--- src/rtl/mac1d_sched_if.sv ---
// Bundles the scheduler's config, request, MAC-operand and result signals.
// Latency: none, wiring only.
// Backpressure: none here; req_valid/req_ready and res_valid/res_ready are the handshakes.
// Ports (signals):
//   cfg_we/cfg_id/cfg_kernel          kernel table write
//   req_valid/req_ready/req_arr       per-requester windows and grants
//   mac_arr/mac_kernel/mac_in_vld     registered operands to the MAC
//   mac_result                        MAC output
//   res_valid/res_ready/res_data/res_id  tagged result stream
//   busy                              any work in flight or queued
// Modports: master = environment side, slave = scheduler side.
interface mac1d_sched_if #(
   parameter int NREQ        = 4,
   parameter int winW        = 3,
   parameter int winDataW    = 8,
   parameter int kernelDataW = 8,
   parameter int outputW     = 18
);
   localparam int IDW = $clog2(NREQ);

   logic                             cfg_we;
   logic [IDW-1:0]                   cfg_id;
   logic [winW*kernelDataW-1:0]      cfg_kernel;
   logic [NREQ-1:0]                  req_valid;
   logic [NREQ-1:0]                  req_ready;
   logic [NREQ*winW*winDataW-1:0]    req_arr;
   logic [winW*winDataW-1:0]         mac_arr;
   logic [winW*kernelDataW-1:0]      mac_kernel;
   logic                             mac_in_vld;
   logic [outputW-1:0]               mac_result;
   logic                             res_valid;
   logic                             res_ready;
   logic [outputW-1:0]               res_data;
   logic [IDW-1:0]                   res_id;
   logic                             busy;

   modport master (
      output cfg_we, cfg_id, cfg_kernel, req_valid, req_arr, mac_result, res_ready,
      input  req_ready, mac_arr, mac_kernel, mac_in_vld, res_valid, res_data, res_id, busy
   );

   modport slave (
      input  cfg_we, cfg_id, cfg_kernel, req_valid, req_arr, mac_result, res_ready,
      output req_ready, mac_arr, mac_kernel, mac_in_vld, res_valid, res_data, res_id, busy
   );
endinterface

--- src/rtl/mac1d_sched.sv ---
// Round-robin scheduler sharing one MAC1D among NREQ window requesters, results tagged by id.
// Latency: MAC_LAT+1 cycles from request handshake to result at the FIFO head.
// Backpressure: grants stop when queued + in-flight results reach RES_DEPTH; res_ready drains the FIFO.
// Ports: clk, rst_n (async active-low); bus = mac1d_sched_if.slave carrying config, requests,
//        MAC operands/result and the result stream (see the interface header).
module mac1d_sched #(
   parameter int NREQ        = 4,
   parameter int winW        = 3,
   parameter int winDataW    = 8,
   parameter int kernelDataW = 8,
   parameter int outputW     = 18,
   parameter int MAC_LAT     = 0,
   parameter int RES_DEPTH   = 4
) (
   input logic           clk,
   input logic           rst_n,
   mac1d_sched_if.slave  bus
);
   localparam int IDW = $clog2(NREQ);
   localparam int WW  = winW * winDataW;
   localparam int KW  = winW * kernelDataW;
   localparam int PW  = $clog2(RES_DEPTH);
   localparam int CW  = PW + 1;

   typedef struct packed {
      logic           vld;
      logic [IDW-1:0] id;
   } tag_t;

   typedef struct packed {
      logic [outputW-1:0] dat;
      logic [IDW-1:0]     id;
   } res_t;

   logic [KW-1:0]  kern_q [NREQ];
   logic [IDW-1:0] rr_q;
   logic [WW-1:0]  mac_arr_q;
   logic [KW-1:0]  mac_kernel_q;
   logic           mac_vld_q;
   tag_t           tag_q [MAC_LAT+1];
   res_t           mem_q [RES_DEPTH];
   logic [PW-1:0]  wr_ptr_q;
   logic [PW-1:0]  rd_ptr_q;
   logic [CW-1:0]  count_q;
   logic [CW-1:0]  inflight_q;
   res_t           last_q;

   logic           credit_ok;
   logic           grant_ok;
   logic [IDW-1:0] grant_id;
   logic [IDW:0]   cand;
   logic           push;
   logic           pop;
   logic           res_vld;
   res_t           push_dat;
   res_t           head;

   assign res_vld  = (count_q != '0);
   assign push     = tag_q[MAC_LAT].vld;
   assign pop      = res_vld & bus.res_ready;
   assign push_dat = '{dat: bus.mac_result, id: tag_q[MAC_LAT].id};

   // Credit uses registered occupancy only, so a pop frees a slot one cycle later.
   assign credit_ok = ({1'b0, count_q} + {1'b0, inflight_q}) < (CW+1)'(RES_DEPTH);

   // Round-robin search starting at rr_q. Gated by rst_n so no grant is shown while in reset.
   always_comb begin
      grant_ok = 1'b0;
      grant_id = '0;
      cand     = '0;
      if (rst_n && credit_ok) begin
         for (int o = 0; o < NREQ; o++) begin
            cand = {1'b0, rr_q} + (IDW+1)'(o);
            if (cand >= (IDW+1)'(NREQ)) cand = cand - (IDW+1)'(NREQ);
            if (!grant_ok && bus.req_valid[cand[IDW-1:0]]) begin
               grant_ok = 1'b1;
               grant_id = cand[IDW-1:0];
            end
         end
      end
   end

   always_ff @(posedge clk or negedge rst_n) begin
      if (!rst_n) begin
         for (int i = 0; i < NREQ; i++) kern_q[i] <= '0;
         for (int s = 0; s <= MAC_LAT; s++) tag_q[s] <= '0;
         rr_q         <= '0;
         mac_arr_q    <= '0;
         mac_kernel_q <= '0;
         mac_vld_q    <= 1'b0;
         wr_ptr_q     <= '0;
         rd_ptr_q     <= '0;
         count_q      <= '0;
         inflight_q   <= '0;
         last_q       <= '0;
      end else begin
         // Issue reads kern_q before this write lands, so a same-cycle update affects only later issues.
         if (bus.cfg_we) kern_q[bus.cfg_id] <= bus.cfg_kernel;

         tag_q[0] <= '{vld: grant_ok, id: grant_id};
         for (int s = 1; s <= MAC_LAT; s++) tag_q[s] <= tag_q[s-1];

         mac_vld_q <= grant_ok;
         if (grant_ok) begin
            mac_arr_q    <= bus.req_arr[grant_id*WW +: WW];
            mac_kernel_q <= kern_q[grant_id];
            rr_q         <= (grant_id == IDW'(NREQ-1)) ? '0 : grant_id + IDW'(1);
         end

         if (push) wr_ptr_q <= wr_ptr_q + PW'(1);
         if (pop) begin
            rd_ptr_q <= rd_ptr_q + PW'(1);
            last_q   <= mem_q[rd_ptr_q];
         end

         case ({push, pop})
            2'b10:   count_q <= count_q + CW'(1);
            2'b01:   count_q <= count_q - CW'(1);
            default: count_q <= count_q;
         endcase

         case ({grant_ok, push})
            2'b10:   inflight_q <= inflight_q + CW'(1);
            2'b01:   inflight_q <= inflight_q - CW'(1);
            default: inflight_q <= inflight_q;
         endcase
      end
   end

   // Storage needs no reset: nothing is read from it unless count_q says the entry is live.
   always_ff @(posedge clk) begin
      if (push) mem_q[wr_ptr_q] <= push_dat;
   end

   // When empty the last popped entry is shown so res_data/res_id hold steady.
   assign head = res_vld ? mem_q[rd_ptr_q] : last_q;

   assign bus.req_ready  = grant_ok ? (NREQ'(1) << grant_id) : '0;
   assign bus.mac_arr    = mac_arr_q;
   assign bus.mac_kernel = mac_kernel_q;
   assign bus.mac_in_vld = mac_vld_q;
   assign bus.res_valid  = res_vld;
   assign bus.res_data   = head.dat;
   assign bus.res_id     = head.id;
   assign bus.busy       = (inflight_q != '0) | (count_q != '0);
endmodule

--- src/flat_wrapper.sv ---
// flat-port wrapper written by rule: the top's interface ports become plain ports
module mac1d_sched_flat 
#(
   parameter int NREQ        = 4,
   parameter int winW        = 3,
   parameter int winDataW    = 8,
   parameter int kernelDataW = 8,
   parameter int outputW     = 18,
   parameter int MAC_LAT     = 0,
   parameter int RES_DEPTH   = 4
)
  (clk, rst_n, bus_cfg_we, bus_cfg_id, bus_cfg_kernel, bus_req_valid, bus_req_arr, bus_mac_result, bus_res_ready, bus_req_ready, bus_mac_arr, bus_mac_kernel, bus_mac_in_vld, bus_res_valid, bus_res_data, bus_res_id, bus_busy);
  mac1d_sched_if #(.NREQ(NREQ), .winW(winW), .winDataW(winDataW), .kernelDataW(kernelDataW), .outputW(outputW)) bus_i ();
  input logic clk;
  input logic rst_n;
  input wire logic [$bits(bus_i.cfg_we)-1:0] bus_cfg_we;
  input wire logic [$bits(bus_i.cfg_id)-1:0] bus_cfg_id;
  input wire logic [$bits(bus_i.cfg_kernel)-1:0] bus_cfg_kernel;
  input wire logic [$bits(bus_i.req_valid)-1:0] bus_req_valid;
  input wire logic [$bits(bus_i.req_arr)-1:0] bus_req_arr;
  input wire logic [$bits(bus_i.mac_result)-1:0] bus_mac_result;
  input wire logic [$bits(bus_i.res_ready)-1:0] bus_res_ready;
  output wire logic [$bits(bus_i.req_ready)-1:0] bus_req_ready;
  output wire logic [$bits(bus_i.mac_arr)-1:0] bus_mac_arr;
  output wire logic [$bits(bus_i.mac_kernel)-1:0] bus_mac_kernel;
  output wire logic [$bits(bus_i.mac_in_vld)-1:0] bus_mac_in_vld;
  output wire logic [$bits(bus_i.res_valid)-1:0] bus_res_valid;
  output wire logic [$bits(bus_i.res_data)-1:0] bus_res_data;
  output wire logic [$bits(bus_i.res_id)-1:0] bus_res_id;
  output wire logic [$bits(bus_i.busy)-1:0] bus_busy;
  assign bus_i.cfg_we = bus_cfg_we;
  assign bus_i.cfg_id = bus_cfg_id;
  assign bus_i.cfg_kernel = bus_cfg_kernel;
  assign bus_i.req_valid = bus_req_valid;
  assign bus_i.req_arr = bus_req_arr;
  assign bus_i.mac_result = bus_mac_result;
  assign bus_i.res_ready = bus_res_ready;
  assign bus_req_ready = bus_i.req_ready;
  assign bus_mac_arr = bus_i.mac_arr;
  assign bus_mac_kernel = bus_i.mac_kernel;
  assign bus_mac_in_vld = bus_i.mac_in_vld;
  assign bus_res_valid = bus_i.res_valid;
  assign bus_res_data = bus_i.res_data;
  assign bus_res_id = bus_i.res_id;
  assign bus_busy = bus_i.busy;
  mac1d_sched #(.NREQ(NREQ), .winW(winW), .winDataW(winDataW), .kernelDataW(kernelDataW), .outputW(outputW), .MAC_LAT(MAC_LAT), .RES_DEPTH(RES_DEPTH)) u_core (.clk(clk), .rst_n(rst_n), .bus(bus_i));
endmodule
--- config.mk ---
export PLATFORM = asap7
export DESIGN_NAME = mac1d_sched_flat
export DESIGN_NICKNAME = d
export VERILOG_FILES = /design/src/rtl/mac1d_sched_if.sv /design/src/rtl/mac1d_sched.sv /design/src/flat_wrapper.sv
export SDC_FILE = /design/constraint.sdc
export NUM_CORES = 1
export LEC_CHECK = 0
export BUFFER_PORTS_ARGS = -buffer_cell BUFx2_ASAP7_75t_R
export CORE_AREA = 2 2 20.1 20.3
export CORNER = TC
export CTS_CLUSTER_DIAMETER = 20
export DETAILED_ROUTE_END_ITERATION = 16
export DIE_AREA = 0 0 22.1 22.3
export PLACE_DENSITY = 0.91
export SETUP_SLACK_MARGIN = 50.0
export SYNTH_ARGS = -nofsm -noshare
export SYNTH_HDL_FRONTEND = slang
export SYNTH_SLANG_ARGS = --single-unit
--- constraint.sdc ---
# times in ps, capacitances in fF
create_clock -name clk -period 475 [get_ports clk]
set_input_delay 0 -clock clk [delete_from_list [all_inputs] [get_ports clk]]
set_output_delay 0 -clock clk [all_outputs]
set_load 5 [all_outputs]
--- asap7_excerpts/config.mk ---
# Excerpt of asap7/config.mk
# The design's config.mk overrides what is set with ?=.
export DONT_USE_CELLS          = *x1p*_ASAP7* *xp*_ASAP7*
export DONT_USE_CELLS          += SDF* ICG*
export IO_PLACER_H             ?= M4
export IO_PLACER_V             ?= M5
export PLACE_DENSITY ?= 0.60
export MIN_ROUTING_LAYER       ?= M2
export MIN_CLK_ROUTING_LAYER   ?= M4
export MAX_ROUTING_LAYER       ?= M7
--- asap7_excerpts/tech.lef ---
# Excerpt of asap7/lef/asap7_tech_1x_201209.lef
LAYER M1
  TYPE ROUTING ;
  DIRECTION VERTICAL ;
  PITCH 0.036 ;
  WIDTH 0.018 ;
END M1
LAYER M2
  TYPE ROUTING ;
  DIRECTION HORIZONTAL ;
  WIDTH 0.018 ;
  PITCH 0.045 0.036 ;
END M2
LAYER M3
  TYPE ROUTING ;
  DIRECTION VERTICAL ;
  PITCH 0.036 ;
  WIDTH 0.018 ;
END M3
LAYER M4
  TYPE ROUTING ;
  DIRECTION HORIZONTAL ;
  PITCH 0.048 ;
  WIDTH 0.024 ;
END M4
LAYER M5
  TYPE ROUTING ;
  DIRECTION VERTICAL ;
  PITCH 0.048 ;
  WIDTH 0.024 ;
END M5
LAYER M6
  TYPE ROUTING ;
  DIRECTION HORIZONTAL ;
  PITCH 0.064 ;
  WIDTH 0.032 ;
END M6
LAYER M7
  TYPE ROUTING ;
  DIRECTION VERTICAL ;
  PITCH 0.064 ;
  WIDTH 0.032 ;
  TYPE ROUTING ;
  DIRECTION VERTICAL ;
END M7
# Excerpt of asap7/lef/asap7sc7p5t_28_R_1x_220121a.lef
SITE asap7sc7p5t
  CLASS CORE ;
  SIZE 0.054 BY 0.270 ;
END asap7sc7p5t
--- asap7_excerpts/setRC.tcl ---
# Excerpt of asap7/setRC.tcl
# kohm/um and fF/um, for estimates until the routed wires are extracted.
set_layer_rc -layer M2 -resistance 4.62311E-02 -capacitance 1.84542E-01
set_layer_rc -layer M3 -resistance 3.63251E-02 -capacitance 1.53955E-01
set_layer_rc -layer M4 -resistance 2.03083E-02 -capacitance 1.89434E-01
set_layer_rc -layer M5 -resistance 1.93005E-02 -capacitance 1.71593E-01
set_layer_rc -layer M6 -resistance 1.18619E-02 -capacitance 1.76146E-01
set_layer_rc -layer M7 -resistance 1.25311E-02 -capacitance 1.47030E-01
set_wire_rc -signal -resistance 3.23151E-02 -capacitance 1.73323E-01
set_wire_rc -clock -resistance 5.13971E-02 -capacitance 1.44549E-01
--- asap7_excerpts/cells.lib ---
/* An excerpt, not the whole library; the values are those that the flow read. Cells: for some kinds
   of gate, the type with the most instances after synthesis (run 1). Some cells of the worst setup
   path after layout (run 1) are included. Some of that path's arcs have their delay table, in full.
   All files have the units and conditions of the first. Everything else is left out. */
/* asap7/lib/NLDM/asap7sc7p5t_AO_RVT_TT_nldm_211120.lib.gz */
library (asap7sc7p5t_AO_RVT_TT_nldm_211120) {
  delay_model : table_lookup;
  capacitive_load_unit (1,ff);
  leakage_power_unit : "1pW";
  time_unit : "1ps";
  voltage_unit : "1V";
  nom_temperature : 25;
  nom_voltage : 0.7;
  operating_conditions (PVT_0P7V_25C) {
    process : 1;
    temperature : 25;
    voltage : 0.7;
  }
  lu_table_template (delay_template_7x7_x1) {
    variable_1 : input_net_transition;
    variable_2 : total_output_net_capacitance;
  }
  cell (AO21x1_ASAP7_75t_R) {
    area : 0.08748;
    leakage_power () {
      value : 121.333;
    }
    pin (Y) {
      direction : output;
      function : "(A1 * A2) + (B)";
      max_capacitance : 46.08;
      timing () {
        related_pin : "A2";
        timing_sense : positive_unate;
        timing_type : combinational;
        cell_fall (delay_template_7x7_x1) {
          index_1 ("5, 10, 20, 40, 80, 160, 320");
          index_2 ("0.72, 1.44, 2.88, 5.76, 11.52, 23.04, 46.08");
          values ( \
            "18.8993, 21.9158, 27.1458, 36.7926, 55.5609, 92.9036, 167.492", \
            "20.3209, 23.341, 28.467, 38.1198, 56.8965, 94.2451, 168.837", \
            "23.3386, 26.3504, 31.5679, 41.2373, 60.0472, 97.4092, 171.982", \
            "28.2761, 31.4172, 36.8163, 46.514, 65.2414, 102.576, 177.176", \
            "35.1346, 38.3814, 43.853, 53.7463, 72.7057, 110.02, 184.604", \
            "44.605, 48.0888, 53.7249, 63.6852, 82.6602, 120.276, 195.039", \
            "57.8188, 61.7924, 67.9445, 78.1838, 97.1148, 134.594, 209.28" \
          );
        }
      }
    }
    pin (A1) {
      direction : input;
      capacitance : 0.556025;
    }
    pin (A2) {
      direction : input;
      capacitance : 0.57002;
    }
    pin (B) {
      direction : input;
      capacitance : 0.570737;
    }
  }
}
/* asap7/lib/NLDM/asap7sc7p5t_INVBUF_RVT_TT_nldm_220122.lib.gz */
library (asap7sc7p5t_INVBUF_RVT_TT_nldm_211120) {
  cell (INVx1_ASAP7_75t_R) {
    area : 0.04374;
    leakage_power () {
      value : 51.1588;
    }
    pin (Y) {
      direction : output;
      function : "!A";
      max_capacitance : 46.08;
    }
    pin (A) {
      direction : input;
      capacitance : 0.619928;
    }
  }
}
/* asap7/lib/NLDM/asap7sc7p5t_SEQ_RVT_TT_nldm_220123.lib */
library (asap7sc7p5t_SEQ_RVT_TT_nldm_220123) {
  lu_table_template (delay_template_7x7) {
    variable_1 : input_net_transition;
    variable_2 : total_output_net_capacitance;
  }
  cell (DFFASRHQNx1_ASAP7_75t_R) {
    area : 0.37908;
    leakage_power () {
      value : 288.555;
    }
    pin (QN) {
      direction : output;
      function : "IQN";
      max_capacitance : 46.08;
      timing () {
        related_pin : "CLK";
        timing_sense : non_unate;
        timing_type : rising_edge;
        cell_fall (delay_template_7x7) {
          index_1 ("5, 10, 20, 40, 80, 160, 320");
          index_2 ("0.72, 1.44, 2.88, 5.76, 11.52, 23.04, 46.08");
          values ( \
            "52.3163, 58.133, 67.2161, 80.6453, 102.26, 141.037, 216.121", \
            "54.0278, 59.8579, 68.9454, 82.3745, 103.994, 142.767, 217.848", \
            "57.3852, 63.2169, 72.3062, 85.7377, 107.359, 146.133, 221.215", \
            "63.0432, 68.8819, 77.9739, 91.4094, 113.046, 151.79, 226.828", \
            "71.2421, 77.1001, 86.1947, 99.6339, 121.274, 160.028, 235.072", \
            "82.509, 88.3227, 97.4044, 110.844, 132.466, 171.227, 246.26", \
            "97.6352, 103.419, 112.47, 125.896, 147.549, 186.348, 261.403" \
          );
        }
      }
    }
    pin (CLK) {
      direction : input;
      capacitance : 0.462899;
    }
    pin (D) {
      direction : input;
      capacitance : 0.561679;
    }
    pin (RESETN) {
      direction : input;
      capacitance : 0.73979;
    }
    pin (SETN) {
      direction : input;
      capacitance : 1.07945;
    }
    ff (IQN,IQNN) {
      clear : "!SETN";
      clocked_on : "CLK";
      next_state : "!D";
      preset : "!RESETN";
    }
  }
}
/* asap7/lib/NLDM/asap7sc7p5t_SIMPLE_RVT_TT_nldm_211120.lib.gz */
library (asap7sc7p5t_SIMPLE_RVT_TT_nldm_211120) {
  cell (NAND2x1_ASAP7_75t_R) {
    area : 0.08748;
    leakage_power () {
      value : 91.2355;
    }
    pin (Y) {
      direction : output;
      function : "(!A) + (!B)";
      max_capacitance : 46.08;
    }
    pin (A) {
      direction : input;
      capacitance : 0.990183;
    }
    pin (B) {
      direction : input;
      capacitance : 0.990331;
    }
  }
  cell (NOR2x1_ASAP7_75t_R) {
    area : 0.08748;
    leakage_power () {
      value : 82.0628;
    }
    pin (Y) {
      direction : output;
      function : "(!A * !B)";
      max_capacitance : 46.08;
    }
    pin (A) {
      direction : input;
      capacitance : 1.00136;
    }
    pin (B) {
      direction : input;
      capacitance : 1.01718;
    }
  }
}
# Word level (Yosys, flattened, before mapping)
# Memories as Yosys holds them, arrays and structs flattened.
# Index checks and enable logic that the tools add are counted.
# word_totals
output_inout_bits,75
regBits,179
mem_bits_rw,80
n_memories,1
wordCells,109
inputBits,148
# memory_table
name,depth,width,read_ports,rd_clocked_by_memory_dff,write_ports,line,text
u_core.mem_q,4,20,1,0,1,mac1d_sched.sv:41,res_t mem_q [RES_DEPTH];
# classes
n_addsub,15
bitwise,4
magnitude_cmp,12
n_mux,42
n_mul,1
n_shift,2
n_eq_ne,5
reduce_logical,12
# op_table
op,n
$bwmux 96,1
$shiftx 96x8->24,1
$mux 24,3
$bmux 24 s2,1
$demux 24 s2,1
$mux 2,14
$mux 20,1
$ge 3x3->1 const B,5
$mux 1,14
$lt 2x3->1 const B,4
$pmux 3 s2,2
$bmux 1 s2,4
$sub 2x1->2 const B,4
$add 2x1->2 const B,3
$add 2x2->3 const B,2
$add 3x1->3 const B,2
$eq 2x2->1 const B,3
$not 2->3,2
$reduce_bool 3->1,2
$sub 3x1->3 const B,2
$logic_and 1x1->1,5
$add 3x3->4,1
$eq 2x1->1 const B,2
$lt 4x3->1 const B,1
10 further kinds,13

# Logic depth before layout (Yosys ltp)
# Gate-level depths: netlist (run 1).
# logic_depth
depth_word,24
mapped_depth,12
mapped_depth_nobuf,8

# Worst setup path before layout (run 1)
# Ideal clock, no wire load.
# synth_timing
path_type,reg2reg
start,register u_core.inflight_q[1]
end,"register u_core.mac_kernel_q[0], in the netlist u_core.bus.mac_kernel[0]"
arrival_ps,338.0
path_buffers,2
required_time_ps,455.0
slack_ps,117.0
stages_incl_launch_ff,10
setup_ps,20.0
period_less_slack_ps,358.0
cell_sequence,DFFASRHQNx1 OA211x2 OA211x2 OA211x2 BUFx3 NAND2x2 INVx2 BUFx2 AOI21x1 AO222x2
# synth_via
elab_chain_len,8
word_cells_on_any_way,9
cone_classes,add/sub: 1; order compare: 1; mux: 5; bitwise: 1; reduce/logical: 1
# synth_lines
element,line,text
from (decl),mac1d_sched.sv:45,logic [CW-1:0] inflight_q;
from (signal assigned),mac1d_sched.sv:123,2'b10: inflight_q <= inflight_q + CW'(1);
from (signal assigned),mac1d_sched.sv:124,2'b01: inflight_q <= inflight_q - CW'(1);
from (signal assigned),mac1d_sched.sv:125,default: inflight_q <= inflight_q;
$add 3x3->4 *,mac1d_sched.sv:64,"assign credit_ok = ({1'b0, count_q} + {1'b0, inflight_q}) < (CW+1)'(RES_DEPTH);"
$lt 4x3->1 *,mac1d_sched.sv:64,
$logic_and 1x1->1 *,mac1d_sched.sv:71,if (rst_n && credit_ok) begin
$mux 2,mac1d_sched.sv:71,
$not 2->3 (not written as such),mac1d_sched.sv:106,mac_kernel_q <= kern_q[grant_id];
$bmux 24 s2,mac1d_sched.sv:106,
$mux 24 (not written as such) (2 in a row),mac1d_sched.sv:106,
to (signal assigned),mac1d_sched.sv:106,
to (decl),mac1d_sched.sv:38,logic [KW-1:0] mac_kernel_q;
# Mark *: on every way between the ends. The rest lies on a longest branch, timed or not. The select of a mux whose other input is x is not followed.
# A chain may end at the register's enable or synchronous reset.

# Worst setup path after layout (run 1)
# layout_timing
start,register u_core.inflight_q[0]
end,"register u_core.mac_arr_q[7], in the netlist u_core.bus.mac_arr[7]"
# layout_via
elab_chain_len,6
word_cells_on_any_way,7
cone_classes,add/sub: 1; mul: 1; order compare: 1; shift: 1; mux: 2; reduce/logical: 1
# layout_lines
element,line,text
$add 3x3->4 *,mac1d_sched.sv:64,
$lt 4x3->1 *,mac1d_sched.sv:64,
$logic_and 1x1->1 *,mac1d_sched.sv:71,
$mux 2,mac1d_sched.sv:71,
$mul 2x2->4,mac1d_sched.sv:105,mac_arr_q <= bus.req_arr[grant_id*WW +: WW];
$shiftx 96x8->24,mac1d_sched.sv:105,
to (signal assigned),mac1d_sched.sv:105,
to (decl),mac1d_sched.sv:37,logic [WW-1:0] mac_arr_q;
# Mark *: on every way between the ends. The rest lies on a longest branch, timed or not.

# Cells and area after synthesis (run 1), for the excerpt's cell types
# synth_cells_by_type
cell_type,n,total_area_um2
AO21x1,262,22.920
DFFASRHQNx1,179,67.855
NOR2x1,174,15.222
NAND2x1,118,10.323
INVx1,110,4.811
other types (30),472,65.289
total,1315,186.420

# Slew, load and delay along the final worst setup path (run 1)
# Loads are pin plus wire capacitance. Wire resistance can move a delay away from a plain table lookup.
# layout_launch
path_type,reg2reg
launch_clock_arrival_ps,104.6
# layout_arcs
cell_type,pins,edges,input_wire_delay_ps,in_slew_ps,load_fF,arc_delay_ps,out_arrival_ps
DFFASRHQNx1,CLK->QN,rise->fall,0.0,17.5,5.16,81.7,186.3
OR2x2,B->Y,fall->fall,0.5,55.5,0.57,34.4,221.2
OA211x2,A1->Y,fall->fall,0.0,9.8,2.65,36.0,257.2
OA211x2,B->Y,fall->fall,0.5,20.2,5.20,49.0,306.7
NAND2x2,B->Y,fall->rise,1.0,29.6,6.14,26.7,334.3
INVx3,A->Y,rise->fall,0.7,35.1,16.40,27.4,362.4
BUFx3,A->Y,fall->fall,1.5,49.3,21.46,49.8,413.8
AO21x1,A2->Y,fall->fall,7.8,63.7,1.09,33.9,455.5
BUFx2,A->Y,fall->fall,0.1,13.6,1.71,21.9,477.5
OA222x2,B2->Y,fall->fall,0.4,10.9,1.40,31.4,509.3
BUFx2,A->Y,fall->fall,0.2,14.0,1.17,21.0,530.6
# layout_path_end
arrival_ps,530.8
required_time_ps,574.9
slack_ps,44.1

==> qor.txt, run 1 <==
Setup slack after layout -> 44.1 ps
Total track usage -> 0.124
Synth warnings -> 1
Clock-pin transition on the worst setup and hold timing paths -> 18 ps
Tmin final -> 431 ps
Pre-CTS setup slack -> 64.8 ps
Sequential-to-total area share from yosys stat -> 0.489
Dpl hpwl -> 2870 um
Share of the synthesized area in the top cell type -> 0.364
Final ANT Viol Nets -> 0
Die ar. -> 493 um^2
IO Pins -> 223
Layout area overhead -> 43.3%
Vias in the first global route -> 15300
Largest net degree at the start of global routing -> 155
Clock Path Buffers -> 3
Register area -> 91.2 um^2
WP data arrival -> 531 ps
Worst Clk Skew -> 8.10 ps
Final Wtd Congestion -> 0.592
Global-route wire length before repair -> 8050 um
Multi-input gate area -> 82.6 um^2
CTS tree -> done
Max IR drop VDD -> 5320 uV
DRC Markers -> 0
Core ar. -> 326 um^2
Synth top area cells -> DFFASRHQNx1 36%, DFFHQNx1 13%, AO21x1 12%, NOR2x1 8.2%, NAND2x1 5.5%
Number of max-slew violations in the final report -> 0
Syn_area_per_cell -> 0.142 um^2
Initial DRT Pass Iterations -> 4
CP max FO -> 24
Worst-Margin Slew -> 244 ps
Clk Latency, worst-skew pair -> 105 ps
Clk root buf -> BUFx4
M4 wire len -> 964 um
Leak -> 200 nW
N_diodes -> 0
Die X-Extent -> 22.1 um
Worst-case hold slack -> 4.77 ps
RSZ-0062 raised after global routing -> false
H-tree depth -> 1
Cell taking the most area after synthesis -> DFFASRHQNx1
Crit end category -> flip-flop
M3 WL -> 3330 um
Mapped Cells -> 1315
Initial core utilization -> 0.571
1st-iter DRT viols -> 648
Die height -> 22.3 um
Final Setup Violations -> 0
WL final -> 6410 um
Hold WC Path Type -> in2reg
Max Cap Viol -> 0
Synth Cell Area -> 186 um^2
Kind of critical path -> reg2reg
Power per cell area -> 14100 nW/um^2
WP data required -> 575 ps
Max_slew headroom -> 0.238
Filler Cell Count -> 1081
Via count -> 18300
Synth cell types -> 35
Final nets -> 2464
Setup TNS -> 0 ps
Wl on M2 -> 1580 um
Share of layout cells above drive strength 1 -> 0.487
Startpoint Class -> flip-flop
Max Fclk -> 2320 MHz
CTS Buf Count -> 31
Clk sinks -> 259
Cell row count -> 67
Fin crit share -> 0.907
WL/cell -> 2.59 um
Hold violation count in the final report -> 0
Register bit total from synthesis -> 259
GRT Residual Overflow -> 0
Commonest non-fill, non-tap cell in the layout -> BUFx2
Commonest non-fill, non-tap cells in the layout -> 844 x BUFx2, 262 x AO21x1, 179 x DFFASRHQNx1, 179 x TIEHIx1, 173 x NOR2x1
PortBufs -> 222
Vias per cell -> 7.41
Status -> finished, final reports clean
## what timing repair did
item,in CTS,in global routing
endpoints found under the hold margin,382,24
setup buffers,11,5
pin swaps,1,8
gates resized for setup,14,13
endpoints found under the setup margin,4,4
hold buffers,372,248
gates cloned,2,3
## per-layer routing
layer	GRT usage	vias to the layer above	part of all wire
M1	-	6258	-
M2	0.256	9354	0.25
M3	0.267	2260	0.52
M4	0.0296	455	0.15
M5	0.0493	8	0.081
M6	0	4	0
M7	0.000678	-	0.00078
## synthesized netlist by cell type
| master | n |
|---|---|
| BUFx4f | 1 |
| BUFx4 | 1 |
| OA31x2 | 1 |
| XOR2x2 | 4 |
| INVx3 | 1 |
| AND2x2 | 27 |
| OA21x2 | 70 |
| OAI21x1 | 25 |
| INVx2 | 1 |
| TIEHIx1 | 1 |
| BUFx3 | 7 |
| AOI21x1 | 25 |
| DFFASRHQNx1 | 179 |
| OR3x1 | 7 |
| OR2x2 | 3 |
| NAND3x1 | 1 |
| BUFx2 | 88 |
| NAND2x1 | 118 |
| AOI211x1 | 1 |
| AO221x1 | 1 |
| AO21x1 | 262 |
| BUFx6f | 3 |
| AND3x2 | 1 |
| AO222x2 | 23 |
| OA222x2 | 24 |
| XNOR2x2 | 7 |
| BUFx12f | 1 |
| DFFHQNx1 | 80 |
| INVx1 | 110 |
| OR4x1 | 4 |
| NOR2x1 | 174 |
| NAND2x2 | 2 |
| AND3x1 | 37 |
| AND4x1 | 1 |
| OA211x2 | 24 |
## path summary, 6_finish.rpt
| kind | to | slack [ps] | start | cells after the start |
|---|---|---|---|---|
| min | u_core.kern_q[88] | 5 | bus_cfg_kernel[16] | 7 |
| max reg2reg | u_core.bus.mac_arr[7] | 44 | u_core.inflight_q[0] | 10 |
| max | u_core.bus.mac_arr[7] | 44 | u_core.inflight_q[0] | 10 |
| max in group asynchronous | u_core.kern_q[52] | 234 | rst_n | 9 |
| min in group asynchronous | u_core.last_q[11] | 14 | rst_n | 7 |
| min reg2reg | u_core.mem_q[3][10] | 66 | u_core.mem_q[3][10] | 2 |
## critical path, stage by stage (launching register included)
cell and delay (ps):
DFFASRHQNx1 82, OR2x2 34, OA211x2 36, OA211x2 49, NAND2x2 27, INVx3 27, BUFx3 50, AO21x1 34
BUFx2 22, OA222x2 31, BUFx2 21
## state kept, by name, summed over array words and instances (netlist names)
name and count:
u_core.bus.mac_kernel 24, u_core.wr_ptr_q 2, u_core.count_q 3, u_core.inflight_q 3, u_core.rd_ptr_q 2, u_core.bus.mac_in_vld 1, u_core.rr_q 2, u_core.last_q 20
u_core.bus.mac_arr 24, u_core.push_dat 2, u_core.mem_q 80, u_core.kern_q 96
## metrics by stage
stage | std cells | power (W) | cell area, um^2 | utilization
2_1_floorplan | 1493 | 0.00257 | 194 | -
3_3_place_gp | 1775 | 0.00282 | 209 | 0.641
3_5_place_dp | 1775 | 0.00285 | 209 | 0.641
4_1_cts | 2218 | 0.00355 | 247 | 0.757
5_1_grt | 2475 | 0.00386 | 267 | 0.819
6_report | 2475 | 0.00378 | 267 | 0.819
## kinds of logic after synthesis
logic type                share of synthesized area
AOI/OAI and AO/OA                             0.255
and+or+nand+nor                               0.177
DFF                                           0.489
buffers and inverters                        0.0691
xor gates and xnor gates                    0.00946
other                                      0.000235
## area by class of cell
cell class | instances | area share
Clock buffer | 55 | 0.0312
Timing Repair Buffer | 891 | 0.255
Inverter | 112 | 0.0186
Clock inverter | 3 | 0.000819
Tap cell | 134 | 0.0146
Tie cell | 179 | 0.0293
Sequential cell | 259 | 0.341
Multi-Input combinational cell | 842 | 0.309
## power by group
group	leakage [nW]	switching, W	internal, W
clock	11.3	0.000248	0.000328
combinational	139	0.00104	0.000973
sequential	49.5	0.000185	0.000998
No activity file was read; power rests on OpenSTA's default activity.
==> run 2, diff against run 1 <==
--- a/config.mk
+++ b/config.mk
@@ -5,13 +5,14 @@
 export SDC_FILE = /design/constraint.sdc
 export NUM_CORES = 1
 export LEC_CHECK = 0
+export ABC_CLOCK_PERIOD_IN_PS = 460
 export BUFFER_PORTS_ARGS = -buffer_cell BUFx2_ASAP7_75t_R
 export CORE_AREA = 2 2 20.1 20.3
 export CORNER = TC
 export CTS_CLUSTER_DIAMETER = 20
 export DETAILED_ROUTE_END_ITERATION = 16
 export DIE_AREA = 0 0 22.1 22.3
-export PLACE_DENSITY = 0.91
+export PLACE_DENSITY = 0.81
 export SETUP_SLACK_MARGIN = 50.0
 export SYNTH_ARGS = -nofsm -noshare
 export SYNTH_HDL_FRONTEND = slang
==> constraint.sdc (replaced) <==
# times in ps, capacitances in fF
create_clock -name clk -period 460 [get_ports clk]
set_input_delay 0 -clock clk [delete_from_list [all_inputs] [get_ports clk]]
set_output_delay 0 -clock clk [all_outputs]
set_load 5 [all_outputs]
==> qor.txt, run 2 (synthesis results as in run 1) <==
Commonest non-fill, non-tap cells in the layout -> 750 x BUFx2, 262 x AO21x1, 179 x DFFASRHQNx1, 179 x TIEHIx1, 173 x NOR2x1
Reg2reg start -> u_core.inflight_q[1]
Placed Area -> 209 um^2 (+0.11%)
Number of max-slew violations in the final report -> 0 (unchanged)
Post-route cell area -> 259 um^2 (-3.0%)
Hold Startpoint -> bus_cfg_kernel[9]
CP max FO -> 25 (+4.2%)
N_diodes -> 0 (unchanged)
WP data arrival -> 495 ps (-36 ps)
Crit-path max cell delay -> 69 ps (-13 ps)
H-tree depth -> 2 (+1)
Global-route wire length before repair -> 7390 um (-8.2%)
Critical path buffer and inverter count -> 4 (unchanged)
Max Fclk -> 2450 MHz (+5.7%)
Startpoint Class -> flip-flop
Clk Latency, worst-skew pair -> 93 ps (-13 ps)
Via count -> 16600 (-9.6%)
RSZ-0062 raised after global routing -> true
PortBufs -> 222 (unchanged)
CTS Buf Count -> 34 (+9.7%)
Power per cell area -> 14600 nW/um^2 (+3.2%)
Max_slew headroom -> 0.482 (+0.244)
Tmin final -> 408 ps (-23.2 ps)
Biggest regs -> u_core.kern_q: 96 flops, u_core.mem_q: 80 flops
Die height -> 22.3 um (unchanged)
Reg2reg end -> u_core.bus.mac_arr[14]
Fin crit share -> 0.886 (-0.0209)
Crit end category -> flip-flop
Die ar. -> 493 um^2 (unchanged)
Crit-path most repeated cell -> OA211x2
Wl on M2 -> 1510 um (-4.7%)
Clock Path Buffers -> 3 (unchanged)
Status -> finished, final reports clean
Kind of critical path -> reg2reg
Final ANT Viol Nets -> 0 (unchanged)
Clock-pin transition on the worst setup and hold timing paths -> 17 ps (about the same)
Cell row count -> 67 (unchanged)
GRT Residual Overflow -> 0 (unchanged)
Setup TNS -> 0 ps (unchanged)
Die X-Extent -> 22.1 um (unchanged)
Final Setup Violations -> 0 (unchanged)
IO Pins -> 223 (unchanged)
Initial DRT Pass Iterations -> 5 (+1)
Vias in the first global route -> 14400 (-5.8%)
Hold EP -> u_core.kern_q[57]
Hold WC Path Type -> in2reg
Max IR drop VDD -> 5480 uV (+2.9%)
Post-Layout Cell Count -> 2377 (-4.0%)
Clk sinks -> 259 (unchanged)
Worst path top cell family by delay -> compound AO/OA/AOI/OAI gates
Top layer in use -> M7
Register-to-register setup slack -> 52 ps (+8 ps)
Leak -> 191 nW (-4.7%)
Worst-Margin Slew -> 166 ps (-78.0 ps)
Placed cells -> 1777 (+0.11%)
CTS tree -> done
M4 wire len -> 675 um (-30%)
Clk root buf -> BUFx4
WP data required -> 547 ps (-28 ps)
Layout area overhead -> 39.0%
Commonest non-fill, non-tap cell in the layout -> BUFx2
Core ar. -> 326 um^2 (unchanged)
Total track usage -> 0.114 (-0.0106)
Share of layout cells above drive strength 1 -> 0.464 (-0.0229)
Largest net degree at the start of global routing -> 158 (+1.9%)
Critical Path, Cell by Cell -> OA211x2 -> OA211x2 -> OA211x2 -> NAND2x2 -> INVx3 -> BUFx6f -> AO21x1 -> BUFx2 -> OA222x2 -> BUFx2
Hold violation count in the final report -> 0 (unchanged)
DRC Markers -> 0 (unchanged)
Hold Crit Depth -> 6 (-1)
WL final -> 5420 um (-15%)
Dpl hpwl -> 2810 um (-2.0%)
Final Wtd Congestion -> 0.587 (-0.90%)
Critical path's slowest cell -> DFFASRHQNx1
Initial core utilization -> 0.571 (unchanged)
Vias per cell -> 6.97 (-5.9%)
Worst Clk Skew -> 6.70 ps (-1.40 ps)
Max Cap Viol -> 0 (unchanged)
WL/cell -> 2.28 um (-12%)
Reg with most FFs -> u_core.kern_q
Max FFs per register -> 96 (unchanged)
Final nets -> 2371 (-3.8%)
1st-iter DRT viols -> 490 (-24%)
M3 WL -> 2810 um (-16%)
Reg2Reg Depth -> 10 (unchanged)
## run 2: cell types whose count changed in the layout (fill, tap and decap cells not counted), sizes merged
cell | before | now
BUF | 946 | 849
INV | 115 | 114
## run 2: area by class of cell
type | instances | area (um^2)
Tie cell | 179 | 7.83
Fill cell | 1365 | 67.2
Sequential cell | 259 | 91.2
Timing Repair Buffer | 795 | 60.8
Tap cell | 134 | 3.91
Clock inverter | 2 | 0.160
Clock buffer | 54 | 7.70
Inverter | 112 | 4.96
Multi-Input combinational cell | 842 | 82.6
## run 2: tightest hold or removal path: stages
cell	delay, ps
BUFx2	15
BUFx2	18
BUFx2	18
BUFx2	18
BUFx2	21
AO21x1	23
## run 2: metrics by stage
| step | util | hold WS (ps) | worst slack [ps] | total power (W) |
|---|---|---|---|---|
| 3_3_place_gp | 0.642 | 6.97 | 82.8 | 0.00292 |
| 5_1_grt | 0.794 | 0.164 | 45.2 | 0.00389 |
| 3_5_place_dp | 0.642 | 6.30 | 78.2 | 0.00294 |
| 4_1_cts | 0.754 | -48.4 | 49.9 | 0.00362 |
| 2_1_floorplan | - | -21.2 | 102 | 0.00265 |
| 6_report | 0.794 | 3.86 | 52.4 | 0.00378 |
## run 2: metal layers
layer	up-vias	GRT usage
M5	4	0.0419
M7	-	0
M4	342	0.0298
M1	6067	-
M6	4	0
M3	1548	0.246
M2	8613	0.233
## run 2: report_power, final
part,switching (W),leakage (nW),internal (W)
registers,0.000177,49.5,0.00103
clock network,0.000244,10.2,0.000307
logic,0.00103,131,0.000996
## run 2: how the worst max path moves through the flow
stage	start	end	slack, ps	cells after the start
final	u_core.inflight_q[1]	u_core.bus.mac_arr[14]	52	10
after global routing	u_core.inflight_q[1]	u_core.bus.mac_arr[14]	45	10
after CTS	u_core.rr_q[1]	bus_req_ready[0]	50	9
after detailed placement	u_core.inflight_q[1]	u_core.bus.mac_arr[13]	78	7
after global placement	u_core.inflight_q[1]	u_core.bus.mac_arr[21]	83	7
after floorplan	u_core.inflight_q[1]	u_core.bus.mac_kernel[0]	102	9
## run 2: repair_timing
item / CTS / global route
hold endpoints to repair: 380 / 28
resized for setup: 9 / 10
gates cloned: 1 / 2
setup endpoints to repair: 4 / 4
hold buffers: 372 / 149
pin swaps: 1 / 3
setup buffers: 10 / 9
==> run 3, diff against run 2 <==
--- a/config.mk
+++ b/config.mk
@@ -7,13 +7,15 @@
 export LEC_CHECK = 0
 export ABC_CLOCK_PERIOD_IN_PS = 460
 export BUFFER_PORTS_ARGS = -buffer_cell BUFx2_ASAP7_75t_R
-export CORE_AREA = 2 2 20.1 20.3
+export CORE_AREA = 2 2 19.9 20.1
 export CORNER = TC
+export CTS_BUF_LIST = BUFx4_ASAP7_75t_R
 export CTS_CLUSTER_DIAMETER = 20
 export DETAILED_ROUTE_END_ITERATION = 16
-export DIE_AREA = 0 0 22.1 22.3
-export PLACE_DENSITY = 0.81
+export DIE_AREA = 0 0 21.9 22.1
+export PLACE_DENSITY = 0.83
 export SETUP_SLACK_MARGIN = 50.0
+export SKIP_CTS_REPAIR_TIMING = 1
 export SYNTH_ARGS = -nofsm -noshare
 export SYNTH_HDL_FRONTEND = slang
 export SYNTH_SLANG_ARGS = --single-unit
==> qor.txt, run 3 (synthesis results as in run 1) <==
CP max FO -> 5 (-80%)
Hold Crit Depth -> 3 (-3)
Multi-input gate area -> 82.4 um^2 (-0.16%)
Worst path top cell family by delay -> buffers and inverters
Placed Area -> 209 um^2 (about the same)
Power per cell area -> 14600 nW/um^2 (about the same)
M2 GRT Util -> 0.215 (-0.0175)
Kind of critical path -> reg2out
GR Util M3 -> 0.204 (-0.0422)
GRT Residual Overflow -> 0 (unchanged)
Setup slack after layout -> 47.9 ps (-4.42 ps)
CTS tree -> done
Final nets -> 2240 (-5.5%)
Critical Path, Cell by Cell -> BUFx3 -> AND2x2 -> OA211x2 -> OA211x2 -> NAND2x2 -> BUFx6f -> BUFx24 -> AND2x4 -> BUFx6f
Critical path depth -> 9 (-1)
Post-route cell area -> 248 um^2 (-4.2%)
Max Cap Viol -> 0 (unchanged)
Final ANT Viol Nets -> 0 (unchanged)
WP data required -> 460 ps (-87 ps)
Largest net degree at the start of global routing -> 120 (-24%)
Gr busiest metal -> M2
Violated checks -> negative hold slack
Pre-CTS setup slack -> 55.2 ps (-23.0 ps)
Leak -> 179 nW (-5.9%)
Cell row count -> 66 (-1.5%)
Vias in the first global route -> 12600 (-13%)
Worst Clk Skew -> 7.66 ps (+0.961 ps)
H-tree depth -> 2 (unchanged)
Dpl hpwl -> 2830 um (+0.71%)
Hold violation count in the final report -> 24 (+24)
N_diodes -> 0 (unchanged)
Final Wtd Congestion -> 0.608 (+3.7%)
IO Pins -> 223 (unchanged)
Crit-path max cell delay -> 73 ps (+4 ps)
Initial core utilization -> 0.587 (+0.0157)
Max FFs per register -> 96 (unchanged)
Worst-Margin Slew -> 289 ps (+123 ps)
Critical path buffer and inverter count -> 4 (unchanged)
WP data arrival -> 412 ps (-83 ps)
WL final -> 4910 um (-9.4%)
Layout area overhead -> 33.1%
PortBufs -> 222 (unchanged)
Biggest regs -> u_core.kern_q: 96 flops, u_core.mem_q: 80 flops
Placed cells -> 1772 (-0.28%)
Tmin final -> 412 ps (+4.42 ps)
Commonest non-fill, non-tap cell in the layout -> BUFx2
Clock-pin transition on the worst setup and hold timing paths -> 20 ps (+3 ps)
CTS Buf Count -> 45 (+32%)
Number of max-slew violations in the final report -> 0 (unchanged)
Vias per cell -> 6.90 (-1.0%)
Clock Path Buffers -> 3 (unchanged)
Share of layout cells above drive strength 1 -> 0.434 (-0.0295)
Max IR drop VDD -> 4570 uV (-17%)
Post-Layout Cell Count -> 2258 (-5.0%)
Register area -> 91.2 um^2 (unchanged)
Worst-case hold slack -> -49.2 ps (-53.0 ps)
Max Fclk -> 2430 MHz (-1.1%)
Commonest non-fill, non-tap cells in the layout -> 597 x BUFx2, 262 x AO21x1, 179 x DFFASRHQNx1, 179 x TIEHIx1, 173 x NOR2x1
Clk Latency, worst-skew pair -> 96 ps (+3 ps)
Die height -> 22.1 um (-0.90%)
Crit end category -> output pin
Die ar. -> 484 um^2 (-1.8%)
Via count -> 15600 (-6.0%)
Die X-Extent -> 21.9 um (-0.90%)
Clk root buf -> BUFx4
Filler Cell Count -> 1398 (+2.4%)
Status -> finished with violations
1st-iter DRT viols -> 279 (-43%)
Total track usage -> 0.102 (-0.0111)
Final Setup Violations -> 0 (unchanged)
Reg with most FFs -> u_core.kern_q
GR Util M4 -> 0.0347 (+0.00496)
RSZ-0062 raised after global routing -> true
Hold WC Path Type -> in2reg
Max_slew headroom -> 0.0983 (-0.384)
Core ar. -> 318 um^2 (-2.7%)
Global-route wire length before repair -> 6540 um (-12%)
Setup TNS -> 0 ps (unchanged)
Critical path's slowest cell -> DFFASRHQNx1
Fin crit share -> 0.896 (+0.00961)
Clk sinks -> 259 (unchanged)
Reg2Reg Depth -> 11 (+1)
Startpoint Class -> flip-flop
WL/cell -> 2.17 um (-4.6%)
Initial DRT Pass Iterations -> 4 (-1)
DRC Markers -> 0 (unchanged)
-- run 3: cell count changes in the layout (fill, tap and decap cells not counted), moves of 3 or more --
cell / before / now
BUFx8: 32 / 0
BUFx6f: 3 / 14
BUFx4f: 5 / 0
BUFx3: 43 / 35
BUFx2: 750 / 597
BUFx10: 3 / 0
INVx2: 0 / 20
BUFx4: 6 / 60
-- run 3: area by class of cell --
type                    count  area share
flip-flops and latches    259       0.367
multi-input cells         842       0.332
clock buffers              60      0.0247
clock inverters            21     0.00499
well taps                 132      0.0155
inverters                 112      0.0202
repair buffers            652       0.203
repair inverters            1    0.000353
tie cells                 179      0.0316
-- run 3: worst min-delay path: cells and delay by family --
family | cells | cell delay, ps
buffers and inverters | 1 | 15
AO/OA/AOI/OAI | 2 | 48
-- run 3: where the power goes --
| group | total, W | internal (W) | switching [W] |
|---|---|---|---|
| Combinational | 0.00192 | 0.000935 | 0.000987 |
| Sequential | 0.00121 | 0.00103 | 0.000177 |
| Clock | 0.000492 | 0.000242 | 0.000251 |
| Total | 0.00362 | 0.00221 | 0.00141 |
-- run 3: worst paths after layout --
| check | from | end | slack (ps) |
|---|---|---|---|
| min in group asynchronous | rst_n | u_core.bus.mac_arr[7] | 16 |
| setup reg to reg | u_core.inflight_q[1] | u_core.bus.mac_arr[6] | 60 |
| hold / removal | bus_req_arr[55] | u_core.bus.mac_arr[7] | -49 |
| hold reg to reg | u_core.mem_q[3][5] | u_core.mem_q[3][5] | 66 |
| setup / recovery | u_core.inflight_q[1] | bus_req_ready[2] | 48 |
| max in group asynchronous | rst_n | u_core.bus.mac_kernel[6] | 273 |
-- run 3: stage by stage --
stage / util / hold WS (ps) / total power [W]
floorplan: - / -21.2 / 0.00265
global placement: 0.659 / 4.45 / 0.00292
detailed placement: 0.659 / 4.23 / 0.00294
CTS: 0.682 / -102 / 0.00342
global route: 0.781 / -54.0 / 0.00374
finish: 0.781 / -49.2 / 0.00362
-- run 3: routing by layer --
metal	wire, um	vias to the layer above
M7	5	-
M6	2	4
M5	327	2
M4	660	254
M3	2440	1354
M2	1470	8156
M1	-	5819
